--- src/rtl/ip_tile_arb_pkg.sv ---
// Shared types and default widths for the two-requester tile arbiter.
package ip_tile_arb_pkg;

    localparam int CSR_IN_W_DEF  = 16;
    localparam int CSR_OUT_W_DEF = 16;
    localparam int REG_W_DEF     = 32;

    typedef enum logic [1:0] {
        IDLE  = 2'd0,
        ISSUE = 2'd1,
        WAIT  = 2'd2,
        RESP  = 2'd3
    } arb_state_e;

endpackage

--- src/rtl/ip_tile_rr_arb2.sv ---
// Two-way round-robin grant with a last-served pointer that moves only on acceptance.
module ip_tile_rr_arb2 (
    input  logic       clk,
    input  logic       arst_n,
    input  logic [1:0] req,
    input  logic       accept,
    output logic [1:0] grant
);

    logic last_q;

    always_comb begin
        grant = req;
        if (req == 2'b11) begin
            grant = last_q ? 2'b01 : 2'b10;
        end
    end

    // Pointer resets to 1 so requester 0 wins the first contention.
    always_ff @(posedge clk or negedge arst_n) begin
        if (!arst_n) begin
            last_q <= 1'b1;
        end else if (accept) begin
            last_q <= grant[1];
        end
    end

endmodule

--- src/rtl/ip_tile_arbiter.sv ---
// Arbitrates two requesters onto one compute tile and returns the tile's status/result.
// Optional watchdog enabled by defining IP_TILE_ARB_TIMEOUT_EN.
//
// state | meaning
// IDLE  | waiting for a request, req_ready follows the round-robin grant
// ISSUE | command on csr_in until the tile consumes it
// WAIT  | command consumed, waiting for the tile's status strobe
// RESP  | response held on resp_* until resp_ready
module ip_tile_arbiter
    import ip_tile_arb_pkg::*;
#(
    parameter int CSR_IN_WIDTH   = CSR_IN_W_DEF,
    parameter int CSR_OUT_WIDTH  = CSR_OUT_W_DEF,
    parameter int REG_WIDTH      = REG_W_DEF,
    parameter int TIMEOUT_CYCLES = 1024
) (
    input  logic                         clk,
    input  logic                         arst_n,
    input  logic [1:0]                   req_valid,
    output logic [1:0]                   req_ready,
    input  logic [1:0][CSR_IN_WIDTH-1:0] req_csr,
    input  logic [1:0][REG_WIDTH-1:0]    req_a,
    input  logic [1:0][REG_WIDTH-1:0]    req_b,
    output logic                         resp_valid,
    input  logic                         resp_ready,
    output logic                         resp_id,
    output logic [CSR_OUT_WIDTH-1:0]     resp_csr,
    output logic [REG_WIDTH-1:0]         resp_data,
    output logic                         resp_err,
    output logic [CSR_IN_WIDTH-1:0]      csr_in,
    input  logic                         csr_in_re,
    output logic [REG_WIDTH-1:0]         data_reg_a,
    output logic [REG_WIDTH-1:0]         data_reg_b,
    input  logic [CSR_OUT_WIDTH-1:0]     csr_out,
    input  logic                         csr_out_we,
    input  logic [REG_WIDTH-1:0]         data_reg_c,
    output logic                         busy
);

    arb_state_e               state_q, state_d;
    logic [1:0]               grant;
    logic                     accept, sel, capture, timeout_hit, timeout_go;
    logic [CSR_IN_WIDTH-1:0]  cmd_q;
    logic [REG_WIDTH-1:0]     a_q, b_q, resp_data_q;
    logic [CSR_OUT_WIDTH-1:0] resp_csr_q;
    logic                     id_q;

    ip_tile_rr_arb2 u_rr (
        .clk    (clk),
        .arst_n (arst_n),
        .req    (req_valid),
        .accept (accept),
        .grant  (grant)
    );

    // Gated by arst_n so the combinational ready is also zero during reset.
    assign req_ready = (arst_n && state_q == IDLE) ? grant : 2'b00;
    assign accept    = |req_ready;
    assign sel       = req_ready[1];

    always_comb begin
        state_d    = state_q;
        capture    = 1'b0;
        timeout_go = 1'b0;
        unique case (state_q)
            IDLE: begin
                if (accept) state_d = ISSUE;
            end
            ISSUE: begin
                if (csr_in_re && csr_out_we) begin
                    capture = 1'b1;
                    state_d = RESP;
                end else if (timeout_hit) begin
                    timeout_go = 1'b1;
                    state_d    = RESP;
                end else if (csr_in_re) begin
                    state_d = WAIT;
                end
            end
            WAIT: begin
                if (csr_out_we) begin
                    capture = 1'b1;
                    state_d = RESP;
                end else if (timeout_hit) begin
                    timeout_go = 1'b1;
                    state_d    = RESP;
                end
            end
            RESP: begin
                if (resp_ready) state_d = IDLE;
            end
            default: state_d = IDLE;
        endcase
    end

    always_ff @(posedge clk or negedge arst_n) begin
        if (!arst_n) begin
            state_q <= IDLE;
        end else begin
            state_q <= state_d;
        end
    end

    always_ff @(posedge clk or negedge arst_n) begin
        if (!arst_n) begin
            cmd_q       <= '0;
            a_q         <= '0;
            b_q         <= '0;
            id_q        <= 1'b0;
            resp_csr_q  <= '0;
            resp_data_q <= '0;
        end else begin
            if (accept) begin
                cmd_q <= req_csr[sel];
                a_q   <= req_a[sel];
                b_q   <= req_b[sel];
                id_q  <= sel;
            end
            if (capture) begin
                resp_csr_q  <= csr_out;
                resp_data_q <= data_reg_c;
            end else if (timeout_go) begin
                resp_csr_q  <= '0;
                resp_data_q <= '0;
            end
        end
    end

`ifdef IP_TILE_ARB_TIMEOUT_EN
    localparam int CNT_W = (TIMEOUT_CYCLES > 2) ? $clog2(TIMEOUT_CYCLES) : 1;

    logic [CNT_W-1:0] tmo_cnt_q;
    logic             resp_err_q;

    // Down-counter loaded on acceptance; terminal count on the last allowed ISSUE/WAIT cycle.
    always_ff @(posedge clk or negedge arst_n) begin
        if (!arst_n) begin
            tmo_cnt_q <= '0;
        end else if (accept) begin
            tmo_cnt_q <= CNT_W'(TIMEOUT_CYCLES - 1);
        end else if ((state_q == ISSUE || state_q == WAIT) && tmo_cnt_q != '0) begin
            tmo_cnt_q <= tmo_cnt_q - 1'b1;
        end
    end

    assign timeout_hit = (tmo_cnt_q == '0);

    always_ff @(posedge clk or negedge arst_n) begin
        if (!arst_n) begin
            resp_err_q <= 1'b0;
        end else if (capture || timeout_go) begin
            resp_err_q <= timeout_go;
        end
    end

    assign resp_err = resp_err_q;
`else
    assign timeout_hit = 1'b0;
    assign resp_err    = 1'b0;
`endif

    assign resp_valid = (state_q == RESP);
    assign resp_id    = id_q;
    assign resp_csr   = resp_csr_q;
    assign resp_data  = resp_data_q;
    assign csr_in     = (state_q == ISSUE) ? cmd_q : '0;
    assign data_reg_a = a_q;
    assign data_reg_b = b_q;
    assign busy       = (state_q != IDLE);

endmodule

--- config.mk ---
export PLATFORM = asap7
export DESIGN_NAME = ip_tile_arbiter
export DESIGN_NICKNAME = d
export VERILOG_FILES = /design/src/rtl/ip_tile_arb_pkg.sv /design/src/rtl/ip_tile_rr_arb2.sv /design/src/rtl/ip_tile_arbiter.sv
export SDC_FILE = /design/constraint.sdc
export NUM_CORES = 1
export LEC_CHECK = 0
export ABC_CLOCK_PERIOD_IN_PS = 490
export BUFFER_PORTS_ARGS = -buffer_cell BUFx2_ASAP7_75t_R
export CORE_ASPECT_RATIO = 1.4
export CORE_MARGIN = 1
export CORE_UTILIZATION = 53
export CORNER = TC
export CTS_BUF_LIST = BUFx16f_ASAP7_75t_R
export CTS_CLUSTER_SIZE = 25
export DETAILED_ROUTE_END_ITERATION = 6
export GPL_ROUTABILITY_DRIVEN = 1
export PLACE_DENSITY = 0.88
export SYNTH_ARGS = -nofsm -noshare
export SYNTH_HDL_FRONTEND = slang
export SYNTH_HIERARCHICAL = 1
export SYNTH_MINIMUM_KEEP_SIZE = 0
export SYNTH_SLANG_ARGS = --single-unit
--- constraint.sdc ---
# times in ps, capacitances in fF
create_clock -name clk -period 490 [get_ports clk]
set_input_delay 24.5 -clock clk [delete_from_list [all_inputs] [get_ports clk]]
set_output_delay 24.5 -clock clk [all_outputs]
set_load 3 [all_outputs]
==> flow_summary.yaml, run 1 <==
run_status:
  status: "finished clean"
clock_network:
  cts_buffers: 17
  cts_buffer_depth: 2
  htreeDepth: 4
  cts.sinks: 132
  path_clk_slew_ps: 11
  cts_tree: "done"
  clk_latency_ps: 61
  clockRootBuffer: "BUFx16f"
yosys:
  synth_area_leader_cell: "DFFASRHQNx1"
  seq_area_frac_synth_pct: 51.7
  synth_cell_type_count: 26
  synthArstFlopShare_pct: 100
  yosys.cell_count.top_type: "DFFASRHQNx1"
  synth_top_area_share_pct: 51.7
  synth_area_leaders: "DFFASRHQNx1 (52%), OA211x2 (9.8%), NAND2x1 (7.5%), OR2x2 (7.3%), INVx1 (5.3%)"
  yosys_register_bits: 132
  yosysWarnings: 33
  synth-main-ff-cell: "DFFASRHQNx1"
  syn_avg_cell_area_um2: 0.143
  synth_cells: 675
  syn_area_um2: 96.8
  synthTopCellsByCount: "DFFASRHQNx1 (132), INVx1 (118), NAND2x1 (83), OA211x2 (81), OR2x2 (81)"
timing:
  fmax_mhz: 2710
  rsz0062_at_grt: "false"
  setup_tns_ps: 0
  finalCritPeriodShare_pct: 75.3
  slew_headroom_pct: 27.1
  hold_ws_ps: 5.94
  hold_viol: 0
  drv_slew: 0
  finalWorstSetupSlack_ps: 121
  fin_worst_skew_ps: 8.01
  tightest_slew_ps: 233
  setup_viol: 0
  fin_crit_ps: 369
detailed_routing:
  drt-pass1-iter-count: 4
  drt_iter0_drc: 195
  wire_per_inst_um: 2.01
  m2_length_um: 770
  via_per_inst: 6.28
  wl_m3_um: 1370
  vias: 8764
  wl_m4_um: 438
  drt.antenna.violating_nets: 0
  drc_errors: 0
  finalWirelength_um: 2800
  highest_layer: "M5"
placement:
  placedCellCount: 1231
  io_buffers: 347
  gp_congestion: 0.571
  dpl_cell_area_um2: 127
  dp.final_hpwl_um: 1930
  dp_slack_ps: 147
floorplan:
  rows: 58
  die_h_um: 18.0
  fp.dieW_um: 13.4
  io_pins: 349
  dieArea_um2: 241
  start_util_pct: 54.3
  core_um2: 178
critical_path:
  cp-start-kind: "flop"
  worstSetupEndpointType: "primary output"
  crit_type: "reg2out"
  cpMaxStageDelayCell: "DFFASRHQNx1"
  crit_buf_inv: 3
  path_delay_family: "simple AND/OR/NAND/NOR gates"
  cp_max_fo: 54
  critical_path_cell_count: 5
  cpPeakStageDelay_ps: 86
  critical_path.cell_chain: "AND3x4 > NAND2x2 > BUFx6f > INVx2 > BUFx2"
  r2r_cells: 5
  cp.arrival_ps: 344
  crit_required_ps: 466
layout:
  fin_util_pct: 80.3
  multi_input_area_um2: 36.2
  num_antenna_cells: 0
  drive_gt1_share_pct: 57.6
  nNetsFinal: 1481
  fin_area_um2: 143
  regArea_um2: 50.0
  syn2layout_area_growth_pct: 48.0
  final_cell_count_no_fill: 1395
  fill_cells: 732
global_route:
  grt_pass1_vias: 8581
  grt_max_degree: 106
  grt_usage_pct: 14.0
  grt_pass1_wl_um: 4300
  gr-total-overflow: 0
job:
  maxCapViolCount: 0
power:
  leakagePower_nw: 108
  ir_worst_vdd_v: 0.00461
  powerDensity_mw_per_mm2: 13800
  p_total_mw: 1.98
min_path:
  hold_path_class: "in2reg"
  whs_path_depth: 3
==> metal layers <==
layer / vias up / GRT usage [%]
M7: - / 0
M6: 0 / 0
M5: 0 / 6.52
M4: 210 / 6.79
M3: 880 / 28.4
M2: 4486 / 27.4
M1: 3188 / -
==> worst reg2reg max path: cells and delay by family (launching register included) <==
kind            cells  stage delay, ps
compound gates      1              53
buf+inv             1              58
flops               1              86
simple gates        3             138
==> flip-flops by register name (all words and copies together) (netlist names) <==
| register | cells |
|---|---|
| resp_id | 1 |
| resp_data | 32 |
| resp_csr | 16 |
| state_q | 2 |
| cmd_q | 16 |
| u_rr/last_q | 1 |
| data_reg_a | 32 |
| data_reg_b | 32 |
==> layout by cell type (no fill, tap or decap), types with 2 or more instances in the layout <==
master | Yosys | routed
NAND2x1 | 83 | 83
INVx1 | 118 | 120
BUFx16f | 0 | 17
BUFx2 | 8 | 478
OR2x2 | 81 | 81
INVx5 | 0 | 4
NOR2x1 | 19 | 19
BUFx3 | 14 | 4
TIEHIx1 | 2 | 132
DFFASRHQNx1 | 132 | 132
NAND2x2 | 2 | 2
OA211x2 | 81 | 81
BUFx6f | 20 | 4
AOI21x1 | 2 | 2
OR3x1 | 48 | 48
OA21x2 | 49 | 49
INVx3 | 1 | 5
AO21x1 | 2 | 2
INVx2 | 2 | 6
==> final cells by class <==
cell class / instances / share of cell area [%]
multi-input cells: 374 / 25.3
clock inverters: 15 / 0.794
inverters: 121 / 3.73
flip-flops and latches: 132 / 34.9
tie cells: 133 / 4.06
well taps: 116 / 2.36
repair buffers: 487 / 25.0
clock buffers: 17 / 3.81
==> cell families (layout without fill, tap and decap cells) <==
family / count (synthesis) / in the layout / synth area share [%]
flip-flops: 132 / 132 / 51.7
buffers and inverters: 166 / 640 / 10.8
AO/OA/AOI/OAI: 137 / 137 / 15.7
AND/OR/NAND/NOR: 237 / 237 / 21.7
other: 3 / 133 / 0.136
==> repair_timing <==
item                      in CTS  in global routing
setup buffers                  0                  0
hold buffers                 132                  0
resized for setup              0                  0
hold endpoints to repair     156                  0
==> path summary, 6_finish.rpt <==
check | from | to | slack (ps)
setup / recovery | state_q[0] | req_ready[1] | 121
hold / removal | csr_out[8] | resp_csr[8] | 6
setup reg to reg | state_q[0] | data_reg_b[29] | 132
hold reg to reg | resp_id | resp_id | 72
max in group asynchronous | arst_n | resp_data[7] | 383
min in group asynchronous | arst_n | data_reg_a[22] | 24
==> power breakdown <==
group	switching, mW	total (mW)	internal [mW]
clock network	0.152	0.400	0.248
registers	0.0947	0.654	0.559
logic	0.466	0.922	0.456
total	0.713	1.98	1.26
No activity file was read; power rests on OpenSTA's default activity.
==> run 2, diff against run 1 <==
--- a/config.mk
+++ b/config.mk
@@ -5,17 +5,18 @@
 export SDC_FILE = /design/constraint.sdc
 export NUM_CORES = 1
 export LEC_CHECK = 0
-export ABC_CLOCK_PERIOD_IN_PS = 490
+export ABC_AREA = 1
+export ABC_CLOCK_PERIOD_IN_PS = 325
 export BUFFER_PORTS_ARGS = -buffer_cell BUFx2_ASAP7_75t_R
 export CORE_ASPECT_RATIO = 1.4
 export CORE_MARGIN = 1
-export CORE_UTILIZATION = 53
+export CORE_UTILIZATION = 45
 export CORNER = TC
 export CTS_BUF_LIST = BUFx16f_ASAP7_75t_R
 export CTS_CLUSTER_SIZE = 25
 export DETAILED_ROUTE_END_ITERATION = 6
 export GPL_ROUTABILITY_DRIVEN = 1
-export PLACE_DENSITY = 0.88
+export PLACE_DENSITY = 0.78
 export SYNTH_ARGS = -nofsm -noshare
 export SYNTH_HDL_FRONTEND = slang
 export SYNTH_HIERARCHICAL = 1
==> constraint.sdc (replaced) <==
# times in ps, capacitances in fF
create_clock -name clk -period 325 [get_ports clk]
set_input_delay 16.25 -clock clk [delete_from_list [all_inputs] [get_ports clk]]
set_output_delay 16.25 -clock clk [all_outputs]
set_load 3 [all_outputs]
==> run 2 against run 1 <==
Against the previous run: the run now ends with hold timing, setup timing unresolved; register-to-register slack got worse by 110 ps; sequential share of layout area fell by 6.9 points; die area is 26% higher; total power increased by 71%; non-clock buffer count is 299 higher; area after synthesis rose by 11%; synthesized cell count increased by 13%; critical path type unchanged; critical endpoint is now req_ready[0].
==> flow_summary.yaml, run 2 <==
detailed_routing:
  vias: 10700
  drt_iter0_drc: 208
  wire_per_inst_um: 1.90
  drt-pass1-iter-count: 4
  finalWirelength_um: 3410
  drt.antenna.violating_nets: 0
  wl_m4_um: 417
  wl_m3_um: 1810
  via_per_inst: 5.96
  m2_length_um: 945
  drc_errors: 0
floorplan:
  dieArea_um2: 304
  start_util_pct: 45.6
  io_pins: 349
  core_um2: 234
  fp.dieW_um: 15.0
  die_h_um: 20.2
  rows: 67
yosys:
  yosys_register_bits: 132
  synthArstFlopShare_pct: 100
  yosysWarnings: 33
  seq_area_frac_synth_pct: 46.8
  synth_top_area_share_pct: 46.8
  synth_area_leaders: "DFFASRHQNx1 (47%), OAI21x1 (14%), NAND2x1 (9.4%), AOI21x1 (9.0%), NOR2x1 (8.3%)"
  syn_area_um2: 107
  syn_avg_cell_area_um2: 0.140
  synth_area_leader_cell: "DFFASRHQNx1"
  synth_cells: 765
  synth_cell_type_count: 23
  synthTopCellsByCount: "DFFASRHQNx1 (132), OAI21x1 (132), INVx1 (121), NAND2x1 (115), NOR2x1 (102)"
  synth-main-ff-cell: "DFFASRHQNx1"
global_route:
  grt.busiest_layer: "M3"
  m2_usage_pct: 24.0
  grt_pass1_wl_um: 4920
  use_m3_pct: 26.5
  grt_usage_pct: 12.7
  grt_pass1_vias: 9976
  gr-total-overflow: 0
  grt_max_degree: 67
  grt_util_m4_pct: 5.56
critical_path:
  cpMaxStageDelayCell: "DFFASRHQNx1"
  crit_required_ps: 309
  r2r_setup_slack_ps: 19
  critical_path.cell_chain: "NAND3x2 > NOR2x1 > BUFx24 > BUFx12f"
  cp-start-kind: "flop"
  cp.arrival_ps: 322
  crit_type: "reg2out"
  worstSetupEndpointType: "primary output"
  cpPeakStageDelay_ps: 73
  worstReg2RegStart: "state_q[1]"
  r2r_cells: 8
  cp_max_fo: 65
  crit_end: "req_ready[0]"
  crit_buf_inv: 2
  r2r-end: "data_reg_b[17]"
  critical_path_cell_count: 4
  setup.worst_path.start: "state_q[1]"
  path_delay_family: "buffers and inverters"
power:
  swShare_pct: 40.8
  leakagePower_nw: 136
  power_frac_comb_pct: 53.2
  intPower_mw: 2.00
  switchingPower_mw: 1.38
  ir_worst_vdd_v: 0.00660
  p_total_mw: 3.38
  power_frac_clock_pct: 17.5
  powerDensity_mw_per_mm2: 19000
  power_frac_seq_pct: 29.3
layout:
  syn2layout_area_growth_pct: 66.6
  nNetsFinal: 1868
  num_antenna_cells: 0
  final_cell_count_no_fill: 1800
  drive_gt1_share_pct: 50.5
  mostFrequentLayoutCell: "BUFx2"
  layout_common_cells: "BUFx2 (757), OAI21x1 (132), DFFASRHQNx1 (132), TIEHIx1 (132), INVx1 (122)"
run_status:
  status: "finished, violations left"
  violations: "hold timing, setup timing"
timing:
  slew_headroom_pct: 38.6
  fmax_mhz: 2950
  drv_slew: 0
  fin_worst_skew_ps: 4.66
  setup_viol: 1
  fin_crit_ps: 339
  finalCritPeriodShare_pct: 104
  hold_ws_ps: -0.956
  tightest_slew_ps: 197
  hold_viol: 2
  finalWorstSetupSlack_ps: -13.6
clock_network:
  cts_buffers: 17
  cts_buffer_depth: 2
  cts.sinks: 132
  path_clk_slew_ps: 11
  cts_tree: "done"
  htreeDepth: 4
  clk_latency_ps: 59
  clockRootBuffer: "BUFx16f"
min_path:
  hold_path_class: "in2reg"
  hp-start: "req_a[19]"
placement:
  placedCellCount: 1350
  gp_congestion: 0.586
  dp_slack_ps: 31.0
  io_buffers: 347
  dp.final_hpwl_um: 2050
job:
  maxCapViolCount: 0
[run 2: cell count changes in the layout (fill, tap and decap cells not counted), sizes merged, moves of 3 or more]
cell | previous run | this run
NOR2 | 19 | 102
AND3 | 3 | 0
OR2 | 81 | 16
OA21 | 49 | 0
OAI21 | 1 | 132
OR3 | 48 | 1
NAND2 | 85 | 116
AOI21 | 2 | 83
INV | 136 | 140
OA211 | 81 | 0
BUF | 504 | 803
[run 2: what timing repair did]
| item | 4_1_cts | 5_1_grt |
|---|---|---|
| endpoints found under the setup margin | 1 | 14 |
| setup buffers | 0 | 4 |
| pin swaps | 0 | 3 |
| hold endpoints to repair | 133 | 83 |
| gates cloned | 1 | 0 |
| gates resized for setup | 1 | 10 |
| hold buffers | 277 | 136 |
[run 2: per-layer routing]
metal	share of wire, %	up-vias
M1	-	3997
M2	28	5577
M6	0	0
M7	0	-
M5	7.0	0
M4	12	236
M3	53	922
[run 2: per-stage QoR]
stage	hold WS, ps	TNS, ps	cell area [µm²]	utilization, %
after floorplan	-10.4	0	113	-
after global placement	19.2	0	141	60.0
after detailed placement	19.1	0	141	60.0
after CTS	-21.9	0	168	71.5
after global routing	0.124	-7.30	178	76.1
final	-0.956	-13.6	178	76.1
[run 2: kinds of logic after synthesis]
group	share of synthesized area, %
other	0.123
AO/OA/AOI/OAI	23.7
flip-flops	46.8
buffers and inverters	9.32
AND/OR/NAND/NOR	20.1
[run 2: worst min path at each step]
| stage | to | slack (ps) | cells past startpoint |
|---|---|---|---|
| finish | data_reg_a[19] | -1 | 4 |
| global route | data_reg_b[28] | 0.1 | 4 |
| CTS | data_reg_a[12] | -22 | 3 |
| detailed placement | resp_data[22] | 19 | 1 |
| global placement | resp_data[22] | 19 | 1 |
| floorplan | u_rr/last_q | -10 | 0 |
[run 2: final cells by class]
type | count | area, µm²
Clock buffer | 17 | 5.45
Timing Repair Buffer | 786 | 59.6
Tap cell | 134 | 3.91
Clock inverter | 15 | 0.948
Inverter | 125 | 5.61
Sequential cell | 132 | 50.0
Tie cell | 133 | 5.82
Multi-Input combinational cell | 458 | 46.9
Fill cell | 941 | 56.1
[run 2: worst min-delay path: stages]
cell	delay, ps
BUFx2	16
AOI21x1	11
OAI21x1	9
BUFx2	18
[run 2: power groups by stage]
stage | Sequential, mW | Combinational (mW) | Clock, mW
6_report | 0.991 | 1.80 | 0.592
2_1_floorplan | 0.976 | 1.08 | 0
4_1_cts | 0.987 | 1.68 | 0.598
5_1_grt | 1.00 | 1.88 | 0.612
3_3_place_gp | 0.990 | 1.47 | 0
3_5_place_dp | 0.996 | 1.48 | 0
==> run 3, diff against run 2 <==
--- a/config.mk
+++ b/config.mk
@@ -16,7 +16,7 @@
 export CTS_CLUSTER_SIZE = 25
 export DETAILED_ROUTE_END_ITERATION = 6
 export GPL_ROUTABILITY_DRIVEN = 1
-export PLACE_DENSITY = 0.78
+export PLACE_DENSITY = 0.8
 export SYNTH_ARGS = -nofsm -noshare
 export SYNTH_HDL_FRONTEND = slang
 export SYNTH_HIERARCHICAL = 1
==> run 3 against run 2 <==
Against the previous run: the flow finishes with violations (setup timing); critical path type unchanged; total power rose by 0.99%; via count is 0.93% higher; highest routed layer unchanged; sequential power rose by 0.7%; die area unchanged; fmax rose by 3.8%; clock power increased by 3%; sequential share of layout area fell by 0.13 points; largest cell class unchanged; hold slack better by 4.8 ps.
==> flow_summary.yaml, run 3 (same netlist as run 2, synthesis figures left out) <==
clock_network:
  clk_latency_ps: 60
  cts.sinks: 132
  htreeDepth: 4
  cts_buffer_depth: 2
  path_clk_slew_ps: 11
  cts_buffers: 17
  clockRootBuffer: "BUFx16f"
  cts_tree: "done"
min_path:
  hold_path_class: "in2reg"
placement:
  gp_congestion: 0.583
  placedCellCount: 1352
  dp.final_hpwl_um: 2080
  dp_slack_ps: 42.8
  io_buffers: 347
  dpl_cell_area_um2: 140
layout:
  nNetsFinal: 1879
  syn2layout_area_growth_pct: 67.4
  drive_gt1_share_pct: 50.9
  fin_area_um2: 179
  mostFrequentLayoutCell: "BUFx2"
  layout_common_cells: "BUFx2 (768), OAI21x1 (132), DFFASRHQNx1 (132), TIEHIx1 (132), INVx1 (120)"
  num_antenna_cells: 0
  final_cell_count_no_fill: 1811
critical_path:
  cpMaxStageDelayCell: "DFFASRHQNx1"
  crit_type: "reg2out"
  crit_buf_inv: 3
  path_delay_family: "buffers and inverters"
  critical_path.cell_chain: "NAND3x2 > BUFx3 > NOR2x1 > BUFx16f > BUFx12f"
  crit_end: "req_ready[0]"
  worstReg2RegStart: "state_q[0]"
  r2r_setup_slack_ps: 7
  critical_path_cell_count: 5
  cp-start-kind: "flop"
  crit_required_ps: 309
  worstSetupEndpointType: "primary output"
  cpPeakStageDelay_ps: 79
  cp_max_fo: 60
  setup.worst_path.start: "state_q[0]"
  r2r-end: "data_reg_b[4]"
  cp.arrival_ps: 310
  r2r_cells: 8
run_status:
  status: "finished, violations left"
  violations: "setup timing"
power:
  intPower_mw: 2.01
  leakagePower_nw: 136
  power_frac_seq_pct: 29.2
  powerDensity_mw_per_mm2: 19100
  switchingPower_mw: 1.41
  power_frac_clock_pct: 17.8
  swShare_pct: 41.2
  ir_worst_vdd_v: 0.00624
  power_frac_comb_pct: 53.0
global_route:
  grt_pass1_vias: 9865
  grt_usage_pct: 12.8
  gr-total-overflow: 0
  grt_max_degree: 132
  grt_pass1_wl_um: 4940
floorplan:
  start_util_pct: 45.6
  fp.dieW_um: 15.0
  io_pins: 349
  rows: 67
  core_um2: 234
  die_h_um: 20.2
  dieArea_um2: 304
timing:
  setup_viol: 1
  slew_headroom_pct: 22.7
  hold_viol: 0
  fmax_mhz: 3070
  finalWorstSetupSlack_ps: -1.18
  drv_slew: 0
  fin_crit_ps: 326
  finalCritPeriodShare_pct: 100
  fin_worst_skew_ps: 6.04
  tightest_slew_ps: 247
job:
  maxCapViolCount: 0
detailed_routing:
  vias: 10800
  drc_errors: 0
  drt-pass1-iter-count: 6
  drt.antenna.violating_nets: 0
  wire_per_inst_um: 1.96
  drt_iter0_drc: 248
  via_per_inst: 5.98
  finalWirelength_um: 3550
-- run 3: cell types whose count changed in the layout (fill, tap and decap cells not counted), sizes merged --
| cell | before | now |
|---|---|---|
| BUF | 803 | 814 |
-- run 3: worst min-delay path by stage --
stage | from | cells after the start | slack (ps) | end
3_3_place_gp | arst_n | 1 | 17 | resp_data[23]
3_5_place_dp | arst_n | 1 | 17 | resp_data[23]
6_report | req_a[22] | 4 | 4 | data_reg_a[22]
2_1_floorplan | arst_n | 0 | -10 | u_rr/last_q
5_1_grt | req_a[22] | 4 | 1 | data_reg_a[22]
4_1_cts | req_b[54] | 3 | -22 | data_reg_b[22]
-- run 3: cell type report --
type | instances | area (µm²)
Clock buffer | 17 | 5.45
Clock inverter | 15 | 1.12
Fill cell | 950 | 55.3
Inverter | 125 | 5.58
Multi-Input combinational cell | 458 | 46.9
Sequential cell | 132 | 50.0
Tap cell | 134 | 3.91
Tie cell | 133 | 5.82
Timing Repair Buffer | 797 | 60.3
-- run 3: timing repair --
item                                    4_1_cts  5_1_grt
setup buffers                                 0        2
hold buffers                                280      144
endpoints found under the setup margin        1        2
endpoints found under the hold margin       131       89
pin swaps                                     0        2
gates cloned                                  1        0
gates resized for setup                       5        8
-- run 3: power groups by stage --
stage               Clock [mW]  Combinational [mW]  Sequential, mW
floorplan                    0                1.08           0.976
detailed placement           0                1.49           0.997
global route             0.626                1.88            1.01
CTS                      0.610                1.70           0.988
finish                   0.607                1.81           0.998
global placement             0                1.48           0.991
-- run 3: per-stage QoR --
step	total power, mW	TNS (ps)	util (%)	hold slack, ps
final	3.42	-1.18	76.4	3.89
after global routing	3.52	-5.52	76.4	1.32
after CTS	3.30	0	71.7	-21.8
after detailed placement	2.49	0	59.9	17.4
after global placement	2.47	0	59.9	17.3
after floorplan	2.06	0	-	-10.4
-- run 3: layer usage --
metal | GRT usage [%] | wire length, µm | up-vias
M5 | 6.25 | 232 | 0
M6 | 0 | 0 | 0
M3 | 27.2 | 1920 | 963
M4 | 5.07 | 416 | 239
M2 | 24.2 | 982 | 5611
M7 | 0 | 0 | -
M1 | - | - | 4019
-- run 3: worst min-delay path, delay by kind of cell --
kind	cells	cell delay, ps
compound gates	2	23
buf+inv	2	35
